$ cat src/rtl/ir_beat_loader.sv
// Instruction register filled from NBEATS memory beats over a valid/ready handshake,
// with funsel dec/inc/load/clear. Define IR_LOW_FIRST_EN for low-slice-first beat order.
module ir_beat_loader #(
    parameter int  BEAT_W = 8,
    parameter int  NBEATS = 2,
    localparam int WORD_W = BEAT_W * NBEATS,
    localparam int IDX_W  = $clog2(NBEATS)
) (
    input  logic              clk,
    input  logic              rst,
    input  logic              e,
    input  logic [1:0]        funsel,
    input  logic [BEAT_W-1:0] beat_in,
    input  logic              beat_valid,
    output logic              beat_ready,
    output logic [WORD_W-1:0] ir_out,
    output logic              ir_valid,
    output logic              busy,
    output logic [IDX_W-1:0]  beat_idx
);

    typedef enum logic [1:0] {
        IDLE = 2'd0,
        FILL = 2'd1,
        DONE = 2'd2
    } state_t;

    typedef enum logic [1:0] {
        OP_DEC  = 2'b00,
        OP_INC  = 2'b01,
        OP_LOAD = 2'b10,
        OP_CLR  = 2'b11
    } op_t;

    state_t state;
    op_t    op;
    logic   xfer;
    logic   last_beat;

    assign op         = op_t'(funsel);
    assign beat_ready = (state == FILL);
    assign busy       = (state == FILL);
    assign xfer       = beat_valid && beat_ready;
    assign last_beat  = (beat_idx == IDX_W'(NBEATS - 1));

    // NOTE: all state uses non-blocking assignments so every register samples
    // pre-edge values and the block order cannot change behaviour.
    always_ff @(posedge clk) begin
        if (rst) begin
            state    <= IDLE;
            ir_out   <= '0;
            ir_valid <= 1'b0;
            beat_idx <= '0;
        end else begin
            case (state)
                IDLE, DONE: begin
                    if (e) begin
                        case (op)
                            OP_LOAD: begin
                                state    <= FILL;
                                beat_idx <= '0;
                                ir_valid <= 1'b0;
                            end
                            OP_CLR: begin
                                state    <= IDLE;
                                ir_out   <= '0;
                                ir_valid <= 1'b0;
                            end
                            OP_INC:  ir_out <= ir_out + WORD_W'(1);
                            default: ir_out <= ir_out - WORD_W'(1);
                        endcase
                    end
                end

                FILL: begin
                    // Clear aborts the fill and wins over a beat offered in the same cycle.
                    if (e && op == OP_CLR) begin
                        state    <= IDLE;
                        ir_out   <= '0;
                        ir_valid <= 1'b0;
                        beat_idx <= '0;
                    end else if (xfer) begin
                        for (int k = 0; k < NBEATS; k++) begin
`ifdef IR_LOW_FIRST_EN
                            if (beat_idx == IDX_W'(k))
`else
                            if (beat_idx == IDX_W'(NBEATS - 1 - k))
`endif
                                ir_out[k*BEAT_W +: BEAT_W] <= beat_in;
                        end
                        if (last_beat) begin
                            state    <= DONE;
                            ir_valid <= 1'b1;
                            beat_idx <= '0;
                        end else begin
                            beat_idx <= beat_idx + IDX_W'(1);
                        end
                    end
                end

                default: state <= IDLE;
            endcase
        end
    end

endmodule

$ cat config.mk
export PLATFORM = asap7
export DESIGN_NAME = ir_beat_loader
export DESIGN_NICKNAME = d
export VERILOG_FILES = /design/src/rtl/ir_beat_loader.sv
export SDC_FILE = /design/constraint.sdc
export NUM_CORES = 1
export LEC_CHECK = 0
export ABC_CLOCK_PERIOD_IN_PS = 395
export BUFFER_PORTS_ARGS = -buffer_cell BUFx2_ASAP7_75t_R
export CORE_ASPECT_RATIO = 1.75
export CORE_MARGIN = 1
export CORE_UTILIZATION = 30
export CORNER = BC
export DETAILED_ROUTE_END_ITERATION = 12
export PLACE_DENSITY = 0.6
export SETUP_SLACK_MARGIN = 10.0
export SYNTH_ARGS = -nofsm -noshare
export SYNTH_HDL_FRONTEND = slang
export SYNTH_SLANG_ARGS = --single-unit
$ cat constraint.sdc
# times in ps, capacitances in fF
create_clock -name clk -period 395 [get_ports clk]
set_clock_uncertainty 20 [all_clocks]
set_input_delay 79 -clock clk [delete_from_list [all_inputs] [get_ports clk]]
set_output_delay 79 -clock clk [all_outputs]
set_load 1 [all_outputs]
After elaboration in Yosys (flattened, before gate mapping)
Cells that the tools add are included.
W data, S select, Z words.
{"block": "classes", "add_sub_neg": 3, "n_eq_ne": 13, "n_mux": 25, "n_reduce_logical": 11}
{"op": "$mux W16", "n": 3}
{"op": "$pmux W16 S3", "n": 1}
{"op": "$pmux W16 S2", "n": 1}
{"op": "$add A16 B1 Y16 const B", "n": 1}
{"op": "$mux W8", "n": 2}
{"op": "$sub A16 B1 Y16 const B", "n": 1}
{"op": "$reduce_and A5 Y1", "n": 3}
{"op": "$mux W1", "n": 10}
{"op": "$mux W2", "n": 4}
{"op": "$pmux W2 S2", "n": 2}
{"op": "$reduce_and A4 Y1", "n": 2}
{"op": "$eq A2 B2 Y1 const B", "n": 3}
{"op": "$ne A2 B2 Y1 const B", "n": 3}
{"op": "$ne A3 B1 Y1 const B", "n": 2}
{"op": "$ne A3 B2 Y1 const B", "n": 2}
{"op": "$eq A2 B1 Y1 const B", "n": 2}
{"op": "$pmux W1 S2", "n": 2}
{"op": "$reduce_or A2 Y1", "n": 2}
{"op": "$logic_and A1 B1 Y1", "n": 2}
{"op": "$logic_not A2 Y1", "n": 1}
{"op": "$ne A2 B1 Y1 const B", "n": 1}
{"op": "$reduce_bool A2 Y1", "n": 1}
{"op": "$add A1 B1 Y1 const B", "n": 1}
{"block": "totals", "register_bits": 20, "input_bits": 14, "output_inout_bits": 20, "wordCells": 57}

Logic depth before layout (Yosys ltp)
Gate-level depths: netlist of the first run.
{"block": "logic_depth", "depth_word": 5, "ltp_mapped": 12}

Worst setup path after synthesis of the first run
Ideal clock, no wire load.
{"block": "synth_path", "kind": "input -> register", "start": "in funsel[1]", "end": "reg ir_out[14]", "arrival_time_ps": 305.1, "t_required_ps": 361.1, "slack_ps": 56.0, "stages": 12, "n_path_buf": 3, "path_cell_list": "BUFx6f > INVx5 > AND2x4 > BUFx4f > BUFx12f > FAx1 > INVx1 > OR4x1 > AO221x2 > OR5x1 > AO21x1 > AOI221x1"}
{"block": "synth_between", "elab_chain_len": 4, "elab_cells_between_ends": 12}
{"element": "start, declared", "line": "12", "rtl": "input logic [1:0] funsel,"}
{"element": "$eq A2 B1 Y1 (tied with other cells)", "line": "58", "rtl": "case (op)"}
{"element": "$pmux W16 S3 / $logic_and A1 B1 Y1 (equally long branches)", "line": "58, 77"}
{"element": "$mux W16 (tied with other cells)", "line": "57", "rtl": "if (e) begin"}
{"element": "$pmux W16 S2 / $reduce_and A5 Y1 (equally long branches)"}
{"element": "end signal, assigned", "line": "69", "rtl": "OP_INC: ir_out <= ir_out + WORD_W'(1);"}
{"element": "end signal, assigned", "line": "70", "rtl": "default: ir_out <= ir_out - WORD_W'(1);"}
{"element": "end signal, assigned by index", "line": "89", "rtl": "ir_out[k*BEAT_W +: BEAT_W] <= beat_in;"}
{"element": "end, declared", "line": "16", "rtl": "output logic [WORD_W-1:0] ir_out,"}
Several ways; a longest one is shown, not always the timed one. The select of a mux whose other input is x is not followed.
A chain may end at the register's enable or synchronous reset.

Worst setup path after layout of the first run
Ends and elaborated chain as after synthesis.

==> results of run 1 <==
## area by class of cell
type                            count  share of cell area
Multi-Input combinational cell    189               0.632
Sequential cell                    20               0.164
Tap cell                          100              0.0820
Timing Repair Buffer               36              0.0751
Inverter                           29              0.0377
Clock buffer                        3             0.00861
## final timing paths
kind / end / slack [ps]
worst max-delay path: ir_out[14]$_SDFFE_PP0P_ / 81
worst min-delay path: ir_out[14]$_SDFFE_PP0P_ / 31
worst max register to register: ir_out[14]$_SDFFE_PP0P_ / 131
worst min register to register: ir_out[14]$_SDFFE_PP0P_ / 31
## synthesized netlist by cell type, types with 2 or more instances
master    count
AND4x1       10
OAI22x1       3
INVx1        27
BUFx2        13
OR5x1         5
DFFHQNx1     20
OA211x2       8
AND3x1       19
OA31x2        3
BUFx12f       2
AO32x1       11
AND2x2        7
AOI211x1      2
AOI21x1       4
OAI21x1       2
NOR3x1        2
AO21x1       22
NAND2x1      13
AO221x1      11
OR4x1         9
BUFx6f        4
OA21x2       11
OA22x2        2
OR3x1         9
AO211x2       3
XNOR2x2      17
XNOR2x1       5
BUFx3         8
## critical path: cells and delay by family
family	cells	cell delay (ps)
buffers and inverters	3	47
adders and majority gates	1	35
and+or+nand+nor	3	91
AOI/OAI and AO/OA	3	59
## per-layer routing
metal  GRT usage  routed length (µm)  vias up
M7             0                   0        -
M6             0                   0        0
M5        0.0173                  25        0
M4       0.00829                  50       24
M3         0.165                 492      155
M2         0.125                 279     1417
M1             -                   -      998
## flip-flops by register name (all words and copies together) (netlist names)
name / flops
beat_idx: 1
ir_out: 16
ir_valid: 1
state: 2
## cell families (layout without fill, tap and decap cells)
group,after synthesis,count (layout),share of synthesized area
XOR/XNOR,22,22,0.111
adder cells (fa/ha/maj),1,1,0.00628
flip-flops,20,20,0.179
AO/OA/AOI/OAI,88,88,0.339
AND/OR/NAND/NOR,78,78,0.235
buffers and inverters,57,68,0.130
## power by group through the flow
stage          Sequential (W)   Clock, W  Combinational, W
2_1_floorplan        0.000103          0          0.000208
3_3_place_gp         0.000122          0          0.000212
3_5_place_dp         0.000122          0          0.000212
4_1_cts              0.000119  0.0000436          0.000213
5_1_grt              0.000120  0.0000459          0.000221
6_report             0.000119  0.0000435          0.000212
## metrics by stage
step                      std cells  utilization  area (µm²)  setup slack (ps)  power, W
after floorplan                 266            -        32.5              56.0  0.000310
after global placement          374        0.333        35.2              49.0  0.000334
after detailed placement        374        0.333        35.2              46.3  0.000334
after CTS                       377        0.336        35.5              87.2  0.000376
after global routing            377        0.336        35.5              72.9  0.000387
final                           377        0.336        35.5              80.6  0.000375
==> out/results.md, run 1 <==
### Floorplan
- **Die Area** 156 µm²
- **total I/O pin count** 34
- **core area** 106 µm²
- **effective utilization at floorplan** 0.308
- **number of placement rows** 50
- **width of the die** 9.87 µm
- **die extent in y** 15.8 µm

### Cells and area
- **relative area change from synthesis to final layout** 9.28%
- **commonest non-fill, non-tap cell in the layout** BUFx2
- **Antenna Cells** 0
- **combined flip-flop and latch cell area** 5.83 µm²
- **most frequent cells in the layout** 33 x BUFx2, 27 x INVx1, 22 x AO21x1
- **fraction of layout instances using a drive strength above 1** 0.354
- **filler instances** 546
- **area of the multi-input gates** 22.5 µm²
- **number of nets in the layout** 294

### Worst setup path
- **Critical Path Start Type** primary input
- **series of cell instances along the critical path** BUFx2 -> INVx5 -> AND2x4 -> FAx1 -> INVx1 -> OR4x1 -> AO221x2 -> OR5x1 -> AO21x1 -> AOI221x1
- **largest incremental delay on the critical path** 35 ps
- **worst setup path start** funsel[1]
- **sort of element at the end of the critical path** flop
- **cell with the largest stage delay on the worst path** FAx1
- **Data required, critical path** 403 ps
- **maximum net fanout on the critical path** 27
- **origin of the critical flop-to-flop path** ir_out[0]$_SDFFE_PP0P_
- **number of cell instances on the worst register-to-register path** 7
- **Worst Path Arrival** 323 ps
- **Setup Crit Path Kind** in -> reg

### Detailed routing
- **via-per-instance ratio** 6.88
- **number of iterations in the first detailed-routing pass** 3
- **antenna-violating nets left** 0
- **final routed wire length divided by cell count** 2.25 µm
- **detailed-route DRC error count** 0
- **First DRT Iteration DRCs** 90
- **total vias in the final route** 2594
- **routed wire length** 847 µm

### GRT
- **number of global-route vias before repair** 2525
- **pin count of the biggest net entering global routing** 28
- **Global Route Usage Sum** 0.0667
- **wire length of the first global-routing pass** 1320 µm
- **leftover overflow at the end of global routing** 0

### Timing
- **slew at the pin closest to its max-slew limit** 84.8 ps
- **Max Transition Viols Final** 0
- **number of setup violations in the final report** 0
- **time the final worst path needs with I/O delays and setup** 314 ps
- **Max Fclk** 3180 MHz
- **total negative slack** 0 ps
- **RSZ-0062 raised after global routing** no
- **worst max-slew margin expressed relative to the limit** 0.735
- **worst hold slack across all endpoints** 30.7 ps
- **final clock period utilization by the worst path** 0.796
- **Fin. Hold Viols** 0

### Hold path
- **Hold Startpoint** ir_out[14]$_SDFFE_PP0P_
- **count of cells along the worst hold path** 1
- **worst min path class** reg -> reg

### Clock tree
- **latest clock arrival within the worst-skew pair** 40 ps
- **cts bufs inserted** 3
- **Post-CTS Repair Setup Buffers** 0
- **total of cells resized after clock tree synthesis** 0
- **Clock Tree Buf Depth** 2
- **master cell of the clock root buffer** BUFx4
- **# clock sinks** 20
- **Reg clk slew, reported paths** 18 ps
- **H-tree depth** 1
- **cts hold-fix bufs** 0
- **clock tree from TritonCTS** built

### Place
- **RePlAce Congestion** 0.517
- **half-perimeter wire length of the detailed placement result** 654 µm
- **number of port buffers** 33

### Yosys
- **flip-flop cell with the highest count after synthesis** DFFHQNx1
- **part of the Yosys area used for sequential elements** 0.179
- **Synth Cell Area** 32.5 µm²
- **post-synth net total** 281
- **share of synthesized flip-flops with an asynchronous set or reset** 0
- **number of standard cells after synthesis** 266
- **Avg Inst Size Synth** 0.122 µm²
- **synth warn** 1
- **top area cells in the synthesized netlist** DFFHQNx1 18%, XNOR2x2 8.4%, AO21x1 5.9%
- **area leader, netlist** DFFHQNx1
- **Yosys top cell area share** 0.179
- **FF+latch count, synth** 20
- **number of unique standard cell types used by synthesis** 42

### Pwr
- **power share of the combinational group** 0.566
- **Reg power frac** 0.318
- **Internal** 0.000230 W
- **power per cell area** 10600 nW/µm²
- **switching power** 0.000146 W
- **Leak** 20.5 nW
- **Max VDD drop** 1870 µV
- **net switching fraction of the power** 0.388
- **Clock power frac** 0.116

### Run
- **MaxCap Viol Count** 0

### Outcome
- **run status** complete, no violations

No activity file was read; power rests on OpenSTA's default activity.
==> inputs of run 2 (changes only) <==
- ABC_CLOCK_PERIOD_IN_PS: 395 -> 320
- clock period: 395 -> 320 ps (I/O delays scaled with it)
==> out/results.md, run 2 (synthesis results as in run 1) <==
### Worst setup path
- **cell with the largest stage delay on the worst path** DFFHQNx1
- **Critical Path Start Type** flop
- **number of cell instances on the worst register-to-register path** 7
- **worst setup path start** ir_out[0]$_SDFFE_PP0P_
- **largest incremental delay on the critical path** 61 ps
- **maximum net fanout on the critical path** 9
- **Worst Path Arrival** 265 ps
- **worst flop-to-flop path endpoint** ir_out[14]$_SDFFE_PP0P_
- **Data required, critical path** 328 ps
- **sort of element at the end of the critical path** flop
- **series of cell instances along the critical path** FAx1 -> INVx1 -> OR4x1 -> AO221x2 -> OR5x1 -> AO21x1 -> AOI221x1
- **Critical Path End** ir_out[14]$_SDFFE_PP0P_
- **Setup Crit Path Kind** reg -> reg
- **origin of the critical flop-to-flop path** ir_out[0]$_SDFFE_PP0P_
- **flop-to-flop setup slack** 64 ps

### Timing
- **final clock period utilization by the worst path** 0.801
- **RSZ-0062 raised after global routing** no
- **number of setup violations in the final report** 0
- **Max Fclk** 3900 MHz
- **Max Transition Viols Final** 0
- **time the final worst path needs with I/O delays and setup** 256 ps
- **Fin. Hold Viols** 0
- **worst max-slew margin expressed relative to the limit** 0.728
- **total negative slack** 0 ps
- **slew at the pin closest to its max-slew limit** 87.0 ps

### Pwr
- **Leak** 21.1 nW
- **Pwr Total** 0.000478 W
- **power per cell area** 13200 nW/µm²
- **Max VDD drop** 2140 µV

### Detailed routing
- **wire length on M3** 523 µm
- **antenna-violating nets left** 0
- **detailed-route DRC error count** 0
- **number of iterations in the first detailed-routing pass** 4
- **routed wire length** 903 µm
- **Top Layer Used** M5
- **routed length on M4** 59 µm
- **final routed wire length divided by cell count** 2.35 µm
- **total vias in the final route** 2731
- **WL M2** 281 µm
- **First DRT Iteration DRCs** 80
- **via-per-instance ratio** 7.11

### Cells and area
- **biggest regs** ir_out x16, state x2
- **number of nets in the layout** 300
- **commonest non-fill, non-tap cell in the layout** BUFx2
- **relative area change from synthesis to final layout** 11.3%
- **Antenna Cells** 0
- **most frequent cells in the layout** 33 x BUFx2, 27 x INVx1, 22 x AO21x1
- **max reg flops** 16
- **fin util** 0.342
- **fraction of layout instances using a drive strength above 1** 0.370
- **register with the highest flop count** ir_out

### Floorplan
- **effective utilization at floorplan** 0.308
- **die extent in y** 15.8 µm
- **total I/O pin count** 34
- **number of placement rows** 50
- **width of the die** 9.87 µm
- **core area** 106 µm²
- **Die Area** 156 µm²

### Place
- **half-perimeter wire length of the detailed placement result** 690 µm
- **number of port buffers** 33
- **RePlAce Congestion** 0.538

### Hold path
- **worst min path class** in -> reg

### Clock tree
- **Reg clk slew, reported paths** 18 ps
- **clock tree from TritonCTS** built
- **cts bufs inserted** 3
- **Post-CTS Repair Setup Buffers** 0
- **cts hold-fix bufs** 0
- **# clock sinks** 20
- **latest clock arrival within the worst-skew pair** 40 ps
- **H-tree depth** 1
- **total of cells resized after clock tree synthesis** 0
- **master cell of the clock root buffer** BUFx4
- **Clock Tree Buf Depth** 2

### GRT
- **number of global-route vias before repair** 2525
- **Global Route Usage Sum** 0.0699
- **pin count of the biggest net entering global routing** 27
- **leftover overflow at the end of global routing** 0
- **wire length of the first global-routing pass** 1370 µm

### Run
- **MaxCap Viol Count** 0

### Outcome
- **run status** complete, no violations

run 2: changes by cell type in the layout (fill, tap and decap cells not counted), sizes merged:
cell,before,now
BUF,39,46
run 2: per-stage QoR:
| stage | hold WS, ps | worst slack, ps | instance area [µm²] | std cells |
|---|---|---|---|---|
| final | 16.7 | 63.6 | 36.2 | 384 |
| after global routing | 16.0 | 53.9 | 36.2 | 384 |
| after global placement | 29.5 | 32.3 | 35.8 | 380 |
| after CTS | 17.0 | 65.7 | 36.2 | 384 |
| after floorplan | 26.1 | 2.84 | 32.7 | 266 |
| after detailed placement | 29.4 | 31.9 | 35.8 | 380 |
run 2: worst min path at each step:
| stage | cells after the start | slack, ps | from | endpoint |
|---|---|---|---|---|
| detailed placement | 1 | 29 | ir_out[14]$_SDFFE_PP0P_ | ir_out[14]$_SDFFE_PP0P_ |
| global placement | 1 | 29 | ir_out[14]$_SDFFE_PP0P_ | ir_out[14]$_SDFFE_PP0P_ |
| floorplan | 1 | 26 | ir_out[14]$_SDFFE_PP0P_ | ir_out[14]$_SDFFE_PP0P_ |
| CTS | 2 | 17 | rst | state[0]$_SDFFE_PP0P_ |
| global route | 2 | 16 | rst | state[0]$_SDFFE_PP0P_ |
| finish | 2 | 17 | rst | state[0]$_SDFFE_PP0P_ |
run 2: where the power goes:
group | internal, W | total, W | switching (W)
logic | 0.000149 | 0.000267 | 0.000118
clock network | 0.0000301 | 0.0000628 | 0.0000327
registers | 0.000114 | 0.000148 | 0.0000337
run 2: final cells by class:
type	instances	area [µm²]
Sequential cell	20	5.83
Multi-Input combinational cell	189	22.5
Inverter	29	1.34
Fill cell	564	69.5
Clock buffer	4	0.423
Timing Repair Buffer	42	3.19
Tap cell	100	2.92
run 2: critical path: cells and delay by family, from the launching register on:
family,cells,cell delay (ps)
AOI/OAI and AO/OA,3,59
DFF,1,61
and+or+nand+nor,2,56
adders and majority gates,1,29
buffers and inverters,1,17
run 2: routing by layer:
| layer | up-vias | track usage |
|---|---|---|
| M1 | 1012 | - |
| M2 | 1504 | 0.129 |
| M3 | 181 | 0.171 |
| M4 | 34 | 0.00726 |
| M5 | 0 | 0.0247 |
| M6 | 0 | 0 |
| M7 | - | 0 |
==> inputs of run 3 (changes only) <==
- ABC_CLOCK_PERIOD_IN_PS: 320 -> 219
- PLACE_DENSITY: 0.6 -> 0.62
- clock period: 320 -> 219 ps (I/O delays scaled with it)
==> out/results.md, run 3 (synthesis results as in run 1) <==
### Worst setup path
- **Data required, critical path** 231 ps
- **Setup Crit Path Kind** reg -> reg
- **Levels on crit path** 7
- **Critical Path Start Type** flop
- **cell family contributing the most delay on the critical path** compound AO/OA/AOI/OAI gates
- **largest incremental delay on the critical path** 48 ps
- **worst flop-to-flop path endpoint** ir_out[14]$_SDFFE_PP0P_
- **number of cell instances on the worst register-to-register path** 7
- **buffering stage count on the worst path with inverters included** 1
- **series of cell instances along the critical path** FAx1 -> INVx1 -> OR4x1 -> AO221x2 -> OR5x1 -> AO21x1 -> AOI221x1
- **sort of element at the end of the critical path** flop
- **worst setup path start** ir_out[1]$_SDFFE_PP0P_
- **cell with the largest stage delay on the worst path** DFFHQNx2
- **Critical Path End** ir_out[14]$_SDFFE_PP0P_
- **origin of the critical flop-to-flop path** ir_out[1]$_SDFFE_PP0P_
- **maximum net fanout on the critical path** 4
- **flop-to-flop setup slack** -11 ps
- **Worst Path Arrival** 241 ps

### Hold path
- **worst min path class** in -> reg
- **count of cells along the worst hold path** 3

### Cells and area
- **number of nets in the layout** 346
- **max reg flops** 16
- **fraction of layout instances using a drive strength above 1** 0.485
- **Antenna Cells** 0
- **register with the highest flop count** ir_out
- **most frequent cells in the layout** 44 x BUFx3, 33 x BUFx2, 23 x INVx1
- **filler instances** 550
- **biggest regs** ir_out x16, state x2
- **commonest non-fill, non-tap cell in the layout** BUFx3
- **relative area change from synthesis to final layout** 26.2%

### Clock tree
- **# clock sinks** 20
- **master cell of the clock root buffer** BUFx4
- **Clock Tree Buf Depth** 2
- **H-tree depth** 1
- **cts bufs inserted** 3
- **latest clock arrival within the worst-skew pair** 41 ps
- **clock tree from TritonCTS** built
- **Reg clk slew, reported paths** 19 ps

### GRT
- **wire length of the first global-routing pass** 1380 µm
- **pin count of the biggest net entering global routing** 27
- **Global Route Usage Sum** 0.0710
- **leftover overflow at the end of global routing** 0
- **number of global-route vias before repair** 2754

### Timing
- **Fin. Hold Viols** 0
- **total negative slack** -27.0 ps
- **slew at the pin closest to its max-slew limit** 73.7 ps
- **number of setup violations in the final report** 9
- **time the final worst path needs with I/O delays and setup** 230 ps
- **Max Transition Viols Final** 0
- **minimum setup slack in the final design** -10.9 ps
- **RSZ-0062 raised after global routing** yes
- **worst hold slack across all endpoints** 6.63 ps
- **final clock period utilization by the worst path** 1.05
- **worst max-slew margin expressed relative to the limit** 0.770
- **Max Fclk** 4350 MHz

### Detailed routing
- **number of iterations in the first detailed-routing pass** 4
- **total vias in the final route** 2903
- **final routed wire length divided by cell count** 2.13 µm
- **routed wire length** 916 µm
- **via-per-instance ratio** 6.75
- **antenna-violating nets left** 0
- **First DRT Iteration DRCs** 63
- **detailed-route DRC error count** 0

### Floorplan
- **number of placement rows** 50
- **effective utilization at floorplan** 0.308
- **core area** 106 µm²
- **die extent in y** 15.8 µm
- **Die Area** 156 µm²
- **total I/O pin count** 34
- **width of the die** 9.87 µm

### Run
- **MaxCap Viol Count** 0

### Outcome
- **run status** finished with violations
- **violated checks** negative setup slack

### Place
- **half-perimeter wire length of the detailed placement result** 706 µm
- **number of port buffers** 33
- **RePlAce Congestion** 0.536

### Pwr
- **Max VDD drop** 3760 µV
- **Leak** 26.4 nW
- **power per cell area** 18600 nW/µm²

==> run 3: cell types whose count changed in the layout (fill, tap and decap cells not counted), sizes merged <==
cell / delta
BUF: +46
==> run 3: area by class of cell <==
cell class / instances / area [µm²] / share of cell area
Timing Repair Buffer: 88 / 7.83 / 0.191
Inverter: 29 / 1.40 / 0.0341
Tap cell: 100 / 2.92 / 0.0710
Sequential cell: 20 / 5.88 / 0.143
Multi-Input combinational cell: 189 / 22.6 / 0.551
Clock buffer: 4 / 0.423 / 0.0103
==> run 3: worst register-to-register path, stage by stage (launching register included) <==
cell	delay (ps)
DFFHQNx2	48
FAx1	23
INVx1	17
OR4x1	28
AO221x2	31
OR5x1	28
AO21x1	16
AOI221x1	11
==> run 3: stage by stage <==
| stage | instances | utilization | setup slack (ps) | power (W) | area [µm²] |
|---|---|---|---|---|---|
| floorplan | 266 | - | -77.8 | 0.000561 | 32.7 |
| global placement | 420 | 0.376 | -39.5 | 0.000658 | 39.7 |
| detailed placement | 420 | 0.376 | -41.9 | 0.000661 | 39.7 |
| CTS | 431 | 0.387 | -10.6 | 0.000761 | 40.9 |
| global route | 430 | 0.388 | -18.7 | 0.000786 | 41.0 |
| finish | 430 | 0.388 | -10.9 | 0.000763 | 41.0 |
==> run 3: worst min path at each step <==
stage	startpoint	endpoint	slack, ps
CTS	beat_in[6]	ir_out[14]$_SDFFE_PP0P_	6
global route	beat_in[6]	ir_out[14]$_SDFFE_PP0P_	8
detailed placement	ir_out[14]$_SDFFE_PP0P_	ir_out[14]$_SDFFE_PP0P_	31
finish	beat_in[6]	ir_out[14]$_SDFFE_PP0P_	7
floorplan	ir_out[14]$_SDFFE_PP0P_	ir_out[14]$_SDFFE_PP0P_	26
global placement	ir_out[15]$_SDFFE_PP0P_	ir_out[15]$_SDFFE_PP0P_	30
==> run 3: routing by layer <==
layer  wire, µm  vias up  GRT usage
M1            -     1104          -
M2          293     1630      0.127
M3          543      141      0.178
M4           46       28    0.00752
M5           33        0     0.0242
M6            0        0          0
M7            0        -          0
==> run 3: repair_timing <==
action	in CTS	in global routing
hold buffers	1	0
pin swaps	5	3
setup buffers	6	0
resized for setup	4	7
hold endpoints to repair	2	0
setup endpoints to repair	15	23
==> run 3: power breakdown <==
group | switching [W] | internal [W]
registers | 0.0000267 | 0.000167
clock network | 0.0000504 | 0.0000441
logic | 0.000205 | 0.000270
total | 0.000282 | 0.000481
